File: src/rtl/cpu_pkg.sv
// Shared CPU definitions: datapath width, ALU opcode encodings and opcode helpers.
package cpu_pkg;

  localparam int unsigned XLEN = 32;

  localparam logic [2:0] OP_ADD = 3'd0;
  localparam logic [2:0] OP_SUB = 3'd1;
  localparam logic [2:0] OP_SLL = 3'd2;
  localparam logic [2:0] OP_SRL = 3'd3;
  localparam logic [2:0] OP_AND = 3'd4;
  localparam logic [2:0] OP_SRA = 3'd5;
  localparam logic [2:0] OP_OR  = 3'd6;
  localparam logic [2:0] OP_XOR = 3'd7;

  function automatic logic is_shift(input logic [2:0] op);
    return (op == OP_SLL) || (op == OP_SRL) || (op == OP_SRA);
  endfunction

endpackage

File: src/rtl/alu.sv
// Combinational 32-bit ALU. Shift amounts use the full B operand; callers mask as needed.
module alu
  import cpu_pkg::*;
(
  input  logic [2:0]      op,
  input  logic [XLEN-1:0] a,
  input  logic [XLEN-1:0] b,
  output logic [XLEN-1:0] y
);

  always_comb begin
    y = '0;
    unique case (op)
      OP_ADD: y = a + b;
      OP_SUB: y = a - b;
      OP_SLL: y = a << b;
      OP_SRL: y = a >> b;
      OP_AND: y = a & b;
      OP_SRA: y = $signed(a) >>> b;
      OP_OR:  y = a | b;
      OP_XOR: y = a ^ b;
    endcase
  end

endmodule

File: src/rtl/result_fifo.sv
// Small FIFO for tagged results with a registered head that holds its value when empty.
module result_fifo #(
  parameter int unsigned DEPTH = 2,
  parameter int unsigned DW    = 37
) (
  input  logic                       clk,
  input  logic                       rst,
  input  logic                       flush,
  input  logic                       push,
  input  logic [DW-1:0]              push_data,
  input  logic                       pop,
  output logic                       empty,
  output logic [$clog2(DEPTH):0]     count,
  output logic [DW-1:0]              head
);

  localparam int unsigned PtrW = $clog2(DEPTH);
  localparam int unsigned CntW = PtrW + 1;

  logic [DW-1:0]   mem_q [DEPTH];
  logic [PtrW-1:0] rptr_q, rptr_d, wptr_q, wptr_d;
  logic [CntW-1:0] count_q, count_d;
  logic [DW-1:0]   head_q, head_d;
  logic            full, do_push, do_pop;

  assign empty   = (count_q == '0);
  assign full    = (count_q == CntW'(DEPTH));
  assign do_push = push & ~full;
  assign do_pop  = pop & ~empty;
  assign count   = count_q;
  assign head    = head_q;

  always_comb begin
    rptr_d  = rptr_q;
    wptr_d  = wptr_q;
    count_d = count_q;
    head_d  = head_q;
    if (do_push) wptr_d = wptr_q + 1'b1;
    if (do_pop)  rptr_d = rptr_q + 1'b1;
    case ({do_push, do_pop})
      2'b10:   count_d = count_q + 1'b1;
      2'b01:   count_d = count_q - 1'b1;
      default: count_d = count_q;
    endcase
    // The pushed entry becomes head when it lands exactly at the new read pointer.
    if (count_d != '0) begin
      head_d = (do_push && (rptr_d == wptr_q)) ? push_data : mem_q[rptr_d];
    end
    if (flush) begin
      rptr_d  = '0;
      wptr_d  = '0;
      count_d = '0;
      head_d  = head_q;
    end
  end

  always_ff @(posedge clk) begin
    if (rst) begin
      rptr_q  <= '0;
      wptr_q  <= '0;
      count_q <= '0;
      head_q  <= '0;
      for (int i = 0; i < DEPTH; i++) mem_q[i] <= '0;
    end else begin
      rptr_q  <= rptr_d;
      wptr_q  <= wptr_d;
      count_q <= count_d;
      head_q  <= head_d;
      if (do_push) mem_q[wptr_q] <= push_data;
    end
  end

endmodule

File: src/rtl/alu_exec_stage.sv
// Execute stage: operand forwarding/masking around the ALU, buffered tagged results to writeback.
module alu_exec_stage
  import cpu_pkg::*;
#(
  parameter int unsigned DEPTH = 2,
  parameter int unsigned REG_W = 5
) (
  input  logic             clk,
  input  logic             rst,
  input  logic             flush,
  input  logic             in_valid,
  output logic             in_ready,
  input  logic [2:0]       in_op,
  input  logic [XLEN-1:0]  in_a,
  input  logic [XLEN-1:0]  in_b,
  input  logic             in_fwd_a,
  input  logic             in_fwd_b,
  input  logic [REG_W-1:0] in_rd,
  output logic             out_valid,
  input  logic             out_ready,
  output logic [XLEN-1:0]  out_result,
  output logic [REG_W-1:0] out_rd,
  output logic [31:0]      retired
);

  localparam int unsigned CntW = $clog2(DEPTH) + 1;

  logic [CntW-1:0]       count;
  logic                  empty;
  logic                  accept, pop;
  logic [XLEN-1:0]       opa, opb, alu_b, alu_y;
  logic [XLEN-1:0]       last_result_q;
  logic                  last_valid_q;
  logic [31:0]           retired_q;
  logic [XLEN+REG_W-1:0] head;

  // in_ready depends on registered occupancy only, so writeback cannot reach upstream.
  assign in_ready  = (count < CntW'(DEPTH));
  assign out_valid = ~empty;
  assign accept    = in_valid & in_ready;
  assign pop       = out_valid & out_ready;

  assign opa   = (in_fwd_a & last_valid_q) ? last_result_q : in_a;
  assign opb   = (in_fwd_b & last_valid_q) ? last_result_q : in_b;
  assign alu_b = is_shift(in_op) ? {{(XLEN-5){1'b0}}, opb[4:0]} : opb;

  alu u_alu (
    .op (in_op),
    .a  (opa),
    .b  (alu_b),
    .y  (alu_y)
  );

  result_fifo #(
    .DEPTH (DEPTH),
    .DW    (XLEN + REG_W)
  ) u_result_fifo (
    .clk       (clk),
    .rst       (rst),
    .flush     (flush),
    .push      (accept & ~flush),
    .push_data ({alu_y, in_rd}),
    .pop       (pop),
    .empty     (empty),
    .count     (count),
    .head      (head)
  );

  assign out_result = head[XLEN+REG_W-1:REG_W];
  assign out_rd     = head[REG_W-1:0];
  assign retired    = retired_q;

  always_ff @(posedge clk) begin
    if (rst) begin
      last_result_q <= '0;
      last_valid_q  <= 1'b0;
      retired_q     <= '0;
    end else begin
      if (pop) retired_q <= retired_q + 32'd1;
      if (flush) begin
        last_valid_q <= 1'b0;
      end else if (accept) begin
        last_valid_q  <= 1'b1;
        last_result_q <= alu_y;
      end
    end
  end

endmodule
File: config.mk
export PLATFORM = ihp-sg13g2
export DESIGN_NAME = alu_exec_stage
export DESIGN_NICKNAME = d
export VERILOG_FILES = /design/src/rtl/cpu_pkg.sv /design/src/rtl/alu.sv /design/src/rtl/result_fifo.sv /design/src/rtl/alu_exec_stage.sv
export SDC_FILE = /design/constraint.sdc
export NUM_CORES = 1
export LEC_CHECK = 0
export BUFFER_PORTS_ARGS = -buffer_cell sg13g2_buf_2
export CAP_MARGIN = 40
export CORE_MARGIN = 17
export CORE_UTILIZATION = 30
export DETAILED_ROUTE_END_ITERATION = 6
export PLACE_DENSITY = 0.42
export SLEW_MARGIN = 25
export SYNTH_ARGS = -nofsm -noshare
export SYNTH_HDL_FRONTEND = slang
export SYNTH_SLANG_ARGS = --single-unit
export TNS_END_PERCENT = 30
File: constraint.sdc
create_clock -name clk -period 4.1 [get_ports clk]
set_input_delay 0.615 -clock clk [delete_from_list [all_inputs] [get_ports clk]]
set_output_delay 0.615 -clock clk [all_outputs]
set_load 0.03 [all_outputs]
File: ihp-sg13g2_excerpts/config.mk
# Excerpt of ihp-sg13g2/config.mk
# The design's config.mk overrides what is set with ?=.
export DONT_USE_CELLS += \
sg13g2_lgcp_1 \
sg13g2_sighold \
sg13g2_slgcp_1 \
sg13g2_dfrbp_2
export MIN_ROUTING_LAYER    ?= Metal2
export MAX_ROUTING_LAYER    ?= Metal5
File: ihp-sg13g2_excerpts/tech.lef
# Excerpt of ihp-sg13g2/lef/sg13g2_tech.lef
LAYER Metal2
  TYPE ROUTING ;
  DIRECTION VERTICAL ;
  PITCH 0.48 ;
  WIDTH 0.20 ;
END Metal2
LAYER Metal3
  TYPE ROUTING ;
  DIRECTION HORIZONTAL ;
  PITCH 0.42 ;
  WIDTH 0.20 ;
END Metal3
LAYER Metal4
  TYPE ROUTING ;
  DIRECTION VERTICAL ;
  PITCH 0.48 ;
  WIDTH 0.20 ;
END Metal4
LAYER Metal5
  TYPE ROUTING ;
  DIRECTION HORIZONTAL ;
  PITCH 0.42 ;
  WIDTH 0.20 ;
END Metal5
# Excerpt of ihp-sg13g2/lef/sg13g2_stdcell.lef
SITE CoreSite
  CLASS CORE ;
  SIZE 0.48 BY 3.78 ;
END CoreSite
File: ihp-sg13g2_excerpts/setRC.tcl
# Excerpt of ihp-sg13g2/setRC.tcl
# kohm/um and pF/um, for estimates until the routed wires are extracted.
set_layer_rc -layer Metal2 -resistance 2.53519E-03 -capacitance 1.69121E-04
set_layer_rc -layer Metal3 -resistance 1.54329E-03 -capacitance 1.82832E-04
set_layer_rc -layer Metal4 -resistance 6.31424E-04 -capacitance 1.66454E-04
set_layer_rc -layer Metal5 -resistance 6.84051E-04 -capacitance 8.57431E-05
set_wire_rc -signal -resistance 2.07259E-03 -capacitance 1.73072E-04
set_wire_rc -clock -resistance 2.48603E-03 -capacitance 1.44812E-04
File: ihp-sg13g2_excerpts/cells.lib
/* An excerpt, not the whole library; the values are those that the flow read. It holds, for a
   selection of cell families, the type with the most instances after synthesis of run 1. It also
   covers part of the worst setup path after layout of run 1. Delay tables are given for some arcs
   of that path. Of an arc's conditions, only those that set its delay on the path are kept. The
   other tables are samples, cut to their first index points. Everything else is left out. */
/* ihp-sg13g2/lib/sg13g2_stdcell_typ_1p20V_25C.lib */
library (sg13g2_stdcell_typ_1p20V_25C) {
  delay_model : table_lookup;
  capacitive_load_unit (1,pf);
  leakage_power_unit : "1pW";
  time_unit : "1ns";
  voltage_unit : "1V";
  nom_temperature : 25;
  nom_voltage : 1.2;
  operating_conditions (sg13g2_stdcell_typ_1p20V_25C) {
    process : 1;
    temperature : 25;
    voltage : 1.2;
  }
  power_lut_template (POWER_7x7ds1) {
    variable_1 : input_transition_time;
    variable_2 : total_output_net_capacitance;
  }
  lu_table_template (TIMING_DELAY_7x7ds1) {
    variable_1 : input_net_transition;
    variable_2 : total_output_net_capacitance;
  }
  cell (sg13g2_a21oi_1) {
    area : 9.072;
    cell_leakage_power : 114.477;
    pin (Y) {
      direction : "output";
      function : "!((A1*A2)+B1)";
      max_capacitance : 0.3;
    }
    pin (A1) {
      direction : "input";
      capacitance : 0.00301392;
    }
    pin (A2) {
      direction : "input";
      capacitance : 0.00304949;
    }
    pin (B1) {
      direction : "input";
      capacitance : 0.00287829;
    }
  }
  cell (sg13g2_a221oi_1) {
    area : 14.5152;
    pin (Y) {
      direction : "output";
      function : "!((A1*A2)+(B1*B2)+C1)";
      max_capacitance : 0.3;
      timing () {
        related_pin : "B1";
        timing_sense : negative_unate;
        timing_type : combinational;
        when : "(A1 * !A2 * B2 * !C1)";
        cell_fall (TIMING_DELAY_7x7ds1) {
          index_1 ("0.0186, 0.0966, 0.174, 0.3294, 0.6408, 1.263, 2.5074");
          index_2 ("0.001, 0.0234, 0.039, 0.0648, 0.108, 0.18, 0.3");
          values ( \
            "0.0456987, 0.140543, 0.204977, 0.311165, 0.488858, 0.783945, 1.27583", \
            "0.0772352, 0.182867, 0.247744, 0.354006, 0.531577, 0.826971, 1.31864", \
            "0.0973099, 0.22022, 0.288454, 0.39594, 0.573366, 0.868583, 1.36089", \
            "0.125271, 0.279726, 0.35872, 0.474954, 0.656384, 0.951571, 1.4426", \
            "0.164035, 0.369101, 0.468489, 0.607673, 0.810948, 1.11896, 1.61198", \
            "0.214233, 0.495308, 0.626451, 0.807252, 1.05676, 1.41303, 1.94152", \
            "0.276867, 0.662791, 0.844992, 1.08689, 1.41815, 1.86809, 2.49803" \
          );
        }
      }
    }
    pin (A1) {
      direction : "input";
      capacitance : 0.00296655;
    }
    pin (A2) {
      direction : "input";
      capacitance : 0.00300247;
    }
    pin (B1) {
      direction : "input";
      capacitance : 0.00292453;
    }
    pin (B2) {
      direction : "input";
      capacitance : 0.00302059;
    }
    pin (C1) {
      direction : "input";
      capacitance : 0.0028559;
    }
  }
  cell (sg13g2_buf_1) {
    area : 7.2576;
    cell_leakage_power : 110.317;
    pin (X) {
      direction : "output";
      function : "A";
      max_capacitance : 0.3;
    }
    pin (A) {
      direction : "input";
      capacitance : 0.00226339;
    }
  }
  cell (sg13g2_nand2_1) {
    area : 7.2576;
    cell_leakage_power : 81.2456;
    pin (Y) {
      direction : "output";
      function : "!(A*B)";
      max_capacitance : 0.3;
    }
    pin (A) {
      direction : "input";
      capacitance : 0.00288593;
    }
    pin (B) {
      direction : "input";
      capacitance : 0.00297812;
    }
  }
  cell (sg13g2_nand3_1) {
    area : 9.072;
    pin (Y) {
      direction : "output";
      function : "!(A*B*C)";
      max_capacitance : 0.3;
      timing () {
        related_pin : "C";
        timing_sense : negative_unate;
        timing_type : combinational;
        cell_rise (TIMING_DELAY_7x7ds1) {
          index_1 ("0.0186, 0.0966, 0.174, 0.3294, 0.6408, 1.263, 2.5074");
          index_2 ("0.001, 0.0234, 0.039, 0.0648, 0.108, 0.18, 0.3");
          values ( \
            "0.0313866, 0.0958941, 0.139441, 0.211636, 0.330721, 0.53022, 0.861751", \
            "0.0617536, 0.139592, 0.184045, 0.255866, 0.375537, 0.575159, 0.906614", \
            "0.0792797, 0.175198, 0.224006, 0.298042, 0.417999, 0.617091, 0.948859", \
            "0.102656, 0.231595, 0.291776, 0.376799, 0.503878, 0.705288, 1.03718", \
            "0.132787, 0.314283, 0.394878, 0.504831, 0.656829, 0.876483, 1.21634", \
            "0.167397, 0.421963, 0.536974, 0.685804, 0.887002, 1.15827, 1.54223", \
            "0.202573, 0.555001, 0.719473, 0.935239, 1.21367, 1.58174, 2.07117" \
          );
        }
      }
    }
    pin (A) {
      direction : "input";
      capacitance : 0.00287977;
    }
    pin (B) {
      direction : "input";
      capacitance : 0.00300949;
    }
    pin (C) {
      direction : "input";
      capacitance : 0.00297917;
    }
  }
  cell (sg13g2_nor2_1) {
    area : 7.2576;
    cell_leakage_power : 82.9235;
    pin (Y) {
      direction : "output";
      function : "!(A+B)";
      max_capacitance : 0.3;
      internal_power () {
        related_pin : "B";
        rise_power (POWER_7x7ds1) {
          index_1 ("0.0186, 0.0966, 0.174");
          index_2 ("0.001, 0.0234");
          values ( \
            "0.00214703, 0.00254861", \
            "0.00206685, 0.00230515", \
            "0.00221496, 0.00228389" \
          );
        }
      }
    }
    pin (A) {
      direction : "input";
      capacitance : 0.00304068;
    }
    pin (B) {
      direction : "input";
      capacitance : 0.00291906;
    }
  }
  cell (sg13g2_o21ai_1) {
    area : 9.072;
    cell_leakage_power : 126.64;
    pin (Y) {
      direction : "output";
      function : "!((A1+A2)*B1)";
      max_capacitance : 0.3;
    }
    pin (A1) {
      direction : "input";
      capacitance : 0.00337155;
    }
    pin (A2) {
      direction : "input";
      capacitance : 0.0033406;
    }
    pin (B1) {
      direction : "input";
      capacitance : 0.00320963;
    }
  }
}
Word level (Yosys, flattened, before mapping). Memory sizes are Yosys's and may differ from the RTL's. A register that Yosys moved wholly into a read port is not among the register bits. Cells that the tools add are included.

Add/subtract/negate cells: 7. Multiply operators: 0. Divide/modulo/power cells: 0. Order comparisons: 1. Equality and inequality tests: 10. Shift-type cells: 3. Multiplexer cells: 14. Bitwise logic cells: 13. Reductions and logical operators: 9.

Operators by type and width (number): case mux 32 bit (8 select lines) (1); 2-to-1 mux 32 bit (3); 2-to-1 mux 37 bit (1); OR reduction 37 bit (1); adder 32 x 1 -> 32 bit (second input constant) (1); adder 32 bit (1); AND 32 bit (1); bitwise OR 32 bit (1); left shift 32 x 32 -> 32 bit (1); >> shifter 32 x 32 -> 32 bit (1); >>> shifter 32 x 32 -> 32 bit (1); subtractor 32 bit (1); bitwise XOR 32 bit (1); == test 3 bit (second input constant) (4); 2-to-1 mux 1 bit (8); AND 1 bit (7); == test 3 x 2 -> 1 bit (second input constant) (2); == test 2 bit (second input constant) (2); case mux 2 bit (2 select lines) (1); AND reduction 2 bit (2); == test 3 x 1 -> 1 bit (second input constant) (1); logical NOT 3 bit (1); NOT 1 bit (3); adder 1 bit (second input constant) (2); 8 further kinds (9).

Flip-flop bits (word level): 69. Bits in latches: 0. Bits in writable memories: 74. Memory bits (read-only): 0. Input bits: 79. Output and inout port bits: 71. Logic and storage cells: 64. Memories: 1.

Memory list: u_result_fifo.mem_q (depth 2, width 37, rd ports 1, clocked after Yosys merged registers in 1, wr ports 2, RTL line result_fifo.sv:20) `logic [DW-1:0] mem_q [DEPTH];`.

Logic depth before layout (Yosys ltp). Gate-level depths: netlist of run 1.

Depth in word-level cells: 9. Mapped depth: 27.

Hierarchy. A second synthesis of run 1 with hierarchy kept.

Cell total of the unflattened synthesis: 2729. Area total of the unflattened synthesis: 34065.2 um2.

Modules (own cells, without submodules): alu (instances 1, cells an instance 1572, area each 15421.9 um2); result_fifo (instances 1, cells an instance 715, area each 11766.8 um2); alu_exec_stage (instances 1, cells an instance 442, area each 6876.6 um2).

Worst setup path after synthesis of run 1. Ideal clock, no wire load.

Path kind: input to register. Start: in in_fwd_b. End: reg u_result_fifo.head_q[33] (netlist: u_result_fifo.head[33]), read port of u_result_fifo.mem_q. Setup time: 0.126 ns. Arrival time: 3.118 ns. Path slack: 0.857 ns. Stages: 22. Cells stage by stage: buf_4 > and3_2 > a21o_1 > buf_4 > nor3_2 > buf_8 > nand4_1 > buf_4 > a221oi_1 > buf_2 > xnor2_1 > or2_1 > o21ai_1 > a221oi_1 > nor4_2 > a21oi_2 > a221oi_1 > a221oi_1 > and2_1 > nor3_2 > and2_1 > nor3_1.

RTL lines: start, declared (RTL line alu_exec_stage.sv:17) `input logic in_fwd_b,`; end, declared (RTL line result_fifo.sv:23) `logic [DW-1:0] head_q, head_d;`.

The excerpt's cells in the synthesized netlist of run 1.
Instances and area: nor2_1 (number 371, area of all instances 2692.6 um2); nand2_1 (number 317, area of all instances 2300.7 um2); o21ai_1 (number 275, area of all instances 2494.8 um2); buf_1 (number 255, area of all instances 1850.7 um2); a21oi_1 (number 249, area of all instances 2258.9 um2); nand3_1 (number 74, area of all instances 671.3 um2); a221oi_1 (number 51, area of all instances 740.3 um2); other types (30) (number 1097, area of all instances 20069.9 um2); total (number 2689, area of all instances 33079.1 um2).

Slew, load and delay along the final worst setup path of run 1. Loads are pin plus wire capacitance. Wire resistance can move a delay away from a plain table lookup.

Path kind: input to register. Input arrival: 0.6150 ns.

Arcs: buf_2 (timing arc A to X, edge in and out fall to fall, input wire delay 0.0002 ns, slew at the input 0.0005 ns, fanout 3, load 0.0127 pF, cell delay 0.0682 ns, output arrival 0.6834 ns); nand2_2 (timing arc B to Y, edge in and out fall to rise, input wire delay 0.0001 ns, slew at the input 0.0310 ns, fanout 7, load 0.0314 pF, cell delay 0.0739 ns, output arrival 0.7574 ns); buf_4 (timing arc A to X, edge in and out rise to rise, input wire delay 0.0005 ns, slew at the input 0.0998 ns, fanout 8, load 0.0451 pF, cell delay 0.1498 ns, output arrival 0.9077 ns); buf_2 (timing arc A to X, edge in and out rise to rise, input wire delay 0.0012 ns, slew at the input 0.0615 ns, fanout 8, load 0.0474 pF, cell delay 0.1477 ns, output arrival 1.0566 ns); buf_2 (timing arc A to X, edge in and out rise to rise, input wire delay 0.0011 ns, slew at the input 0.1035 ns, fanout 7, load 0.0677 pF, cell delay 0.1941 ns, output arrival 1.2518 ns); buf_1 (timing arc A to X, edge in and out rise to rise, input wire delay 0.0046 ns, slew at the input 0.1446 ns, fanout 8, load 0.0425 pF, cell delay 0.2156 ns, output arrival 1.4720 ns); mux2_1 (timing arc S to X, edge in and out rise to fall, input wire delay 0.0003 ns, slew at the input 0.1784 ns, fanout 2, load 0.0101 pF, cell delay 0.2209 ns, output arrival 1.6932 ns); o21ai_1 (timing arc B1 to Y, edge in and out fall to rise, input wire delay 0.0001 ns, slew at the input 0.0547 ns, fanout 1, load 0.0058 pF, cell delay 0.0558 ns, output arrival 1.7491 ns); a21oi_1 (timing arc A2 to Y, edge in and out rise to fall, input wire delay 0.0001 ns, slew at the input 0.0945 ns, fanout 3, load 0.0257 pF, cell delay 0.1839 ns, output arrival 1.9331 ns); nand3_1 (timing arc C to Y, edge in and out fall to rise, input wire delay 0.0002 ns, slew at the input 0.1661 ns, fanout 1, load 0.0031 pF, cell delay 0.0863 ns, output arrival 2.0196 ns); buf_2 (timing arc A to X, edge in and out rise to rise, input wire delay 0.0000 ns, slew at the input 0.0605 ns, fanout 8, load 0.0697 pF, cell delay 0.1774 ns, output arrival 2.1970 ns); buf_1 (timing arc A to X, edge in and out rise to rise, input wire delay 0.0026 ns, slew at the input 0.1482 ns, fanout 4, load 0.0242 pF, cell delay 0.1658 ns, output arrival 2.3654 ns); buf_1 (timing arc A to X, edge in and out rise to rise, input wire delay 0.0001 ns, slew at the input 0.1055 ns, fanout 6, load 0.0411 pF, cell delay 0.2005 ns, output arrival 2.5660 ns); nand2_1 (timing arc B to Y, edge in and out rise to fall, input wire delay 0.0014 ns, slew at the input 0.1726 ns, fanout 1, load 0.0052 pF, cell delay 0.0967 ns, output arrival 2.6642 ns); o21ai_1 (timing arc B1 to Y, edge in and out fall to rise, input wire delay 0.0000 ns, slew at the input 0.0721 ns, fanout 1, load 0.0040 pF, cell delay 0.0549 ns, output arrival 2.7191 ns); a221oi_1 (timing arc B1 to Y, edge in and out rise to fall, input wire delay 0.0000 ns, slew at the input 0.0838 ns, fanout 2, load 0.0297 pF, cell delay 0.2019 ns, output arrival 2.9210 ns); nand2_1 (timing arc B to Y, edge in and out fall to rise, input wire delay 0.0007 ns, slew at the input 0.2204 ns, fanout 1, load 0.0043 pF, cell delay 0.0879 ns, output arrival 3.0096 ns); a21o_1 (timing arc A1 to X, edge in and out rise to rise, input wire delay 0.0000 ns, slew at the input 0.0655 ns, fanout 1, load 0.0062 pF, cell delay 0.1187 ns, output arrival 3.1284 ns); nand4_1 (timing arc B to Y, edge in and out rise to fall, input wire delay 0.0001 ns, slew at the input 0.0415 ns, fanout 4, load 0.0541 pF, cell delay 0.4981 ns, output arrival 3.6266 ns); nor2_1 (timing arc B to Y, edge in and out fall to rise, input wire delay 0.0032 ns, slew at the input 0.6028 ns, fanout 1, load 0.0035 pF, cell delay 0.1368 ns, output arrival 3.7666 ns); nor3_1 (timing arc B to Y, edge in and out rise to fall, input wire delay 0.0000 ns, slew at the input 0.1280 ns, fanout 1, load 0.0040 pF, cell delay 0.0720 ns, output arrival 3.8386 ns); a21oi_1 (timing arc B1 to Y, edge in and out fall to rise, input wire delay 0.0000 ns, slew at the input 0.0559 ns, fanout 1, load 0.0038 pF, cell delay 0.0741 ns, output arrival 3.9127 ns); nor2_1 (timing arc B to Y, edge in and out rise to fall, input wire delay 0.0000 ns, slew at the input 0.0668 ns, fanout 1, load 0.0025 pF, cell delay 0.0394 ns, output arrival 3.9522 ns).

Arrival time: 3.9522 ns. Data required time: 4.3025 ns. Path slack: 0.3503 ns.

==> results of run 1 <==
-- synthesized netlist by cell type, drive strengths merged (4+ instances only) --
cell type	n
mux4	4
and4	8
nand3b	10
nor2b	15
xnor2	106
inv	60
a21o	56
dfrbpq	180
and2	53
xor2	35
o21ai	275
nand3	74
nand2	320
nor2	378
nand4	23
and3	23
a21oi	257
nor4	20
or3	8
nand2b	27
nor3	136
mux2	131
a22oi	75
a221oi	51
buf	332
or2	29
-- metal layers --
layer	track usage, %	up-vias	wire length (um)	part of all wire, %
Metal1	-	9982	-	-
Metal2	23.6	9653	52300	47
Metal3	18.6	641	53600	48
Metal4	0.354	12	4750	4.3
Metal5	0.0153	-	97	0.088
-- state kept, by name (all words and copies together) (netlist names) --
signal	flops
last_result_q	32
last_valid_q	1
retired	32
u_result_fifo.count	2
u_result_fifo.head	37
u_result_fifo.mem_q	74
u_result_fifo.rptr_q	1
u_result_fifo.wptr_q	1
-- where the power goes --
part	internal (uW)	switching (uW)
Clock	1740	688
Combinational	449	869
Sequential	2460	32.3
-- cell type report --
class / count / area [um^2]
fill: 7516 / 71100
multi-input combinational: 2116 / 21000
sequential: 180 / 8820
timing repair buffer: 516 / 4150
clock buffer: 49 / 2220
tie: 180 / 1310
inverter: 60 / 327
clock inverter: 12 / 65.3
-- tightest hold or removal path, stage by stage (launching register included) --
cell      delay [ps]
dfrbpq_1         170
nand2_1           40
o21ai_1           40
-- worst max path at each step --
stage,endpoint,cells past startpoint
4_1_cts,last_result_q[10]$_SDFFE_PP0P_,22
2_1_floorplan,u_result_fifo.head[33]$_SDFFE_PP0P_,22
6_report,u_result_fifo.head[13]$_SDFFE_PP0P_,23
3_3_place_gp,u_result_fifo.head[22]$_SDFFE_PP0P_,19
3_5_place_dp,u_result_fifo.head[22]$_SDFFE_PP0P_,19
5_1_grt,u_result_fifo.head[22]$_SDFFE_PP0P_,22
-- cells in the final DEF (no fill, tap or decap), types with 106 or more instances in the layout --
cell type | synthesis | routed
xnor2_1 | 106 | 106
o21ai_1 | 275 | 275
tiehi | 1 | 180
buf_2 | 37 | 179
nand2_1 | 317 | 317
buf_1 | 255 | 329
nor2_1 | 371 | 371
mux2_1 | 131 | 131
dfrbpq_1 | 180 | 180
a21oi_1 | 249 | 249
nor3_1 | 130 | 130
-- cells by family after synthesis --
family / after synthesis
AO/OA/AOI/OAI: 714
XOR/XNOR: 141
buffers and inverters: 392
flip-flops: 180
multiplexers: 135
other: 1
AND/OR/NAND/NOR: 1126
-- stage by stage --
stage / TNS [ps] / cell area, um^2 / hold slack, ps / setup slack (ps)
3_5_place_dp: 0 / 35600 / 276 / 26.5
4_1_cts: 0 / 37900 / 282 / 368
3_3_place_gp: -21.9 / 35600 / 271 / -21.9
5_1_grt: 0 / 37900 / 293 / 54.0
6_report: 0 / 37900 / 283 / 350
2_1_floorplan: 0 / 34400 / 262 / 857
==> results.yml, run 1 <==
sta:
  setup_viol: 0
  min_period_ps: 3750
  rsz0062_at_grt: "false"
  slew_headroom_pct: 72.6
  hold_violations: 0
  slew_viol_final: 0
  fmax_mhz: 267
  worst_slew_pin_slew_ps: 686
  fin_skew_ps: 33.9
  drv_fanout: 1
  fin_crit_sh_pct: 91.5
layout:
  drive_gt1_share_pct: 8.48
  postLayoutCoreUtil_pct: 34.8
  stdcell_count: 3113
  n_antenna_cell: 0
  layout.nets: 3182
  area_growth_pct: 14.7
floorplanning:
  die_y_um: 366
  ios: 150
  coreArea_um2: 109000
  die_w_um: 366
  fp.dieArea_um2: 134000
  n_tap_cell: 0
  rows: 87
  start_util_pct: 30.3
yosys:
  synth_xor_xnor_area_share_pct: 6.19
  synth_top_area_share_pct: 26.7
  synth-seq-cells: 180
  yosys-top-cells-area: "dfrbpq_1 27%, nor2_1 8.1%, o21ai_1 7.5%"
  synth_comb_area_leader: "simple AND/OR/NAND/NOR gates"
  ys_seq_area_share_pct: 26.7
  synth_area_um2: 33100
  syn_area_per_cell_um2: 12.3
  syn_inst: 2689
  ys_warn_count: 1
  synth_top_area_cell: "dfrbpq_1"
  synthFlopType: "dfrbpq_1"
  synthMuxAreaShare_pct: 7.65
  yosys.area_share.simple_pct: 28.2
  synth_compound_area_share_pct: 21.6
  synth.distinct_cells: 37
setup_path:
  r2r_start: "last_valid_q$_SDFFE_PP0P_"
  critPathTopFamily: "buffers and inverters"
  crit_arrival_ps: 3950
  endpoint_kind: "flop"
  worstSetupStartpointType: "primary input"
  regToRegEndpoint: "u_result_fifo.head[13]$_SDFFE_PP0P_"
  crit_buf_inv: 8
  critPathLaunch: "in_fwd_b"
  cpPeakStageDelay_ps: 500
  rr_worst_depth: 22
  cp_cell_sequence: "buf_2, nand2_2, buf_4, buf_2, buf_2, buf_1, mux2_1, o21ai_1, a21oi_1, nand3_1, buf_2, buf_1, buf_1, nand2_1, o21ai_1, a221oi_1, nand2_1, a21o_1, nand4_1, nor2_1, nor3_1, a21oi_1, nor2_1"
  cp_slowest_cell: "nand4_1"
  critPathMostFrequentCell: "buf_2"
  rrSetupSlack_ps: 410
  critPathMaxFanout: 8
  cp.required_ps: 4300
  crit_type: "primary input to flop"
grt:
  first_global_vias: 20800
  overflow: 0
  antenna_found_initial: 0
  grt_pass1_wl_um: 159000
  grt_max_degree: 17
  track_usage_pct: 10.5
route:
  wire_per_inst_um: 35.6
  routed_wl_um: 111000
  route.detailed.drc: 0
  drtIter0Drc: 1405
  vias: 20300
  ant_nets: 0
  viasPerCell: 6.52
  first_pass_iters: 5
power:
  p_per_area_nw_per_um2: 165
  p_total_uw: 6240
  power_leakage_uw: 4.55
  ir_drop_mv: 6.82
cts:
  cts_tree: "built"
  h-tree-depth: 5
  cts.sinks: 180
  cts_setup_buffers: 0
  clk_pin_slew_ps: 20
  root_buffer: "buf_16"
  postCtsResizedCells: 0
  ctsLongestPathBuffers: 3
  ctsHoldBuffers: 0
  clkLatencyLatePin_ps: 320
  cts_made_buffers: 49
placed_design:
  dp_cells: 3052
  detailedPlacementHpwl_um: 94700
  io_buffers: 149
  place_congestion: 0.561
flow_run:
  maxCapViolations: 0
outcome:
  violations: "fanout limit"
  status: "finished with violations"
worst_hold_path:
  min_path_type: "flop to flop"
  holdPathEnd: "u_result_fifo.mem_q[0][28]$_SDFFCE_PN0P_"
  hold_depth: 2
  hp-start: "u_result_fifo.mem_q[0][28]$_SDFFCE_PN0P_"
(Power assumes the default switching activity.)
==> run 2: changes to the inputs <==
--- a/config.mk
+++ b/config.mk
@@ -10,8 +10,8 @@
 export CORE_MARGIN = 17
 export CORE_UTILIZATION = 30
 export DETAILED_ROUTE_END_ITERATION = 6
+export GPL_TIMING_DRIVEN = 0
 export PLACE_DENSITY = 0.42
-export SLEW_MARGIN = 25
 export SYNTH_ARGS = -nofsm -noshare
 export SYNTH_HDL_FRONTEND = slang
 export SYNTH_SLANG_ARGS = --single-unit
==> constraint.sdc (replaced) <==
create_clock -name clk -period 4.2 [get_ports clk]
set_input_delay 0.63 -clock clk [delete_from_list [all_inputs] [get_ports clk]]
set_output_delay 0.63 -clock clk [all_outputs]
set_load 0.03 [all_outputs]
==> results.yml, run 2 (synthesis results as in run 1) <==
power:
  clkPwrFrac_pct: 37.9
  ir_drop_mv: 8.06
  power_leakage_uw: 4.45
  p_sw_uw: 1670
  power.internal_uw: 4610
  seqPwrFrac_pct: 38.5
  swShare_pct: 26.6
  p_per_area_nw_per_um2: 156
  p_comb_share_pct: 23.5
route:
  routed_wl_um: 137000
  route.detailed.drc: 0
  drtIter0Drc: 1798
  metal4_length_um: 8400
  first_pass_iters: 5
  wl_metal3_um: 67400
  wl_metal2_um: 59300
  viasPerCell: 6.74
  ant_nets: 0
  wire_per_inst_um: 41.6
  vias: 22200
placed_design:
  detailedPlacementHpwl_um: 117000
  io_buffers: 141
  place_congestion: 0.607
  place_ws_ps: -2150
sta:
  fmax_mhz: 242
  fin_crit_sh_pct: 98.2
  slew_viol_final: 0
  slew_headroom_pct: 79.0
  rsz0062_at_grt: "false"
  hold_violations: 0
  worst_slew_pin_slew_ps: 527
  setup_viol: 0
  drv_fanout: 1
  fin_skew_ps: 14.8
  fin_ws_ps: 76.1
  min_period_ps: 4120
floorplanning:
  fp.dieArea_um2: 134000
  start_util_pct: 30.3
  die_w_um: 366
  n_tap_cell: 0
  coreArea_um2: 109000
  ios: 150
  die_y_um: 366
  rows: 87
layout:
  area_growth_pct: 21.5
  multi_input_area_um2: 21200
  n_antenna_cell: 0
  regMostFlops: "u_result_fifo.mem_q"
  postLayoutCoreUtil_pct: 36.8
  final_common_cell: "buf_1"
  fillers: 7420
  largest_reg_flops: 74
  drive_gt1_share_pct: 12.4
  regArea_um2: 8820
  final_cell_mix: "404 x buf_1, 362 x nor2_1, 315 x nand2_1, 275 x o21ai_1, 240 x a21oi_1"
  layout.nets: 3363
worst_hold_path:
  min_path_type: "flop to flop"
grt:
  overflow: 0
  grt_pass1_wl_um: 188000
  grt_max_degree: 17
  first_global_vias: 22000
  track_usage_pct: 13.0
  antenna_found_initial: 0
setup_path:
  cpPeakStageDelay_ps: 260
  crit_arrival_ps: 4310
  critPathMostFrequentCell: "buf_4"
  cp_slowest_cell: "o21ai_1"
  critPathMaxFanout: 8
  critPathTopFamily: "buffers and inverters"
  endpoint_kind: "flop"
  worstSetupStartpointType: "primary input"
  cp.required_ps: 4380
  crit_buf_inv: 14
  crit_type: "primary input to flop"
cts:
  ctsHoldBuffers: 0
  cts.sinks: 180
  ctsLongestPathBuffers: 3
  clkLatencyLatePin_ps: 310
  cts_made_buffers: 49
  root_buffer: "buf_16"
  h-tree-depth: 5
  cts_tree: "built"
  clk_pin_slew_ps: 20
outcome:
  status: "finished with violations"
  violations: "fanout limit"
flow_run:
  maxCapViolations: 0
## run 2: layout make-up
cell class,instances,share of cell area (%)
tie,180,3.25
inverter,60,0.817
buffer,326,7.23
clock buffer,49,5.53
sequential,180,21.9
multi-input combinational,2116,52.8
clock inverter,12,0.163
timing repair buffer,371,8.28
## run 2: worst paths after layout
check | slack, ps | endpoint | depth (start not counted) | from
worst max-delay path | 80 | u_result_fifo.head[5]$_SDFFE_PP0P_ | 27 | in_fwd_a
worst min-delay path | 290 | u_result_fifo.mem_q[0][36]$_SDFFCE_PN0P_ | 2 | u_result_fifo.mem_q[0][36]$_SDFFCE_PN0P_
worst max register to register | 210 | u_result_fifo.head[21]$_SDFFE_PP0P_ | 27 | last_valid_q$_SDFFE_PP0P_
worst min register to register | 290 | u_result_fifo.mem_q[0][36]$_SDFFCE_PN0P_ | 2 | u_result_fifo.mem_q[0][36]$_SDFFCE_PN0P_
## run 2: routing by layer
layer | GRT usage, % | part of all wire, % | up-vias
Metal5 | 0.508 | 1.4 | -
Metal4 | 0.690 | 6.1 | 95
Metal3 | 23.5 | 49 | 1081
Metal1 | - | - | 10400
Metal2 | 27.8 | 43 | 10700
## run 2: power groups by stage
stage / logic, uW / registers [uW] / clock network, uW
floorplan: 854 / 2440 / 0
global placement: 1320 / 2430 / 0
detailed placement: 1390 / 2440 / 0
CTS: 1420 / 2420 / 2420
global route: 1590 / 2420 / 2490
finish: 1480 / 2420 / 2380
## run 2: stage by stage
step                      instance area, um^2  setup TNS (ps)  instances  power, uW  hold WS, ps
after CTS                               39800           -8.51       3274       6260          284
final                                   40200               0       3294       6280          286
after detailed placement                37000         -206940       3199       3820          278
after floorplan                         34400               0       2868       3290          262
after global placement                  35700           -9880       3009       3760          271
after global routing                    40200               0       3294       6510          297
## run 2: tightest hold or removal path, delay by kind of cell (launching register included)
family,cells,cell delay (ps)
AOI/OAI and AO/OA,1,40
DFF,1,170
and+or+nand+nor,1,40
## run 2: what timing repair did
| item | 4_1_cts | 5_1_grt |
|---|---|---|
| resized for setup | 87 | 56 |
| gates cloned | 0 | 0 |
| setup buffers | 18 | 22 |
| endpoints found under the setup margin | 128 | 113 |
| pin swaps | 17 | 25 |
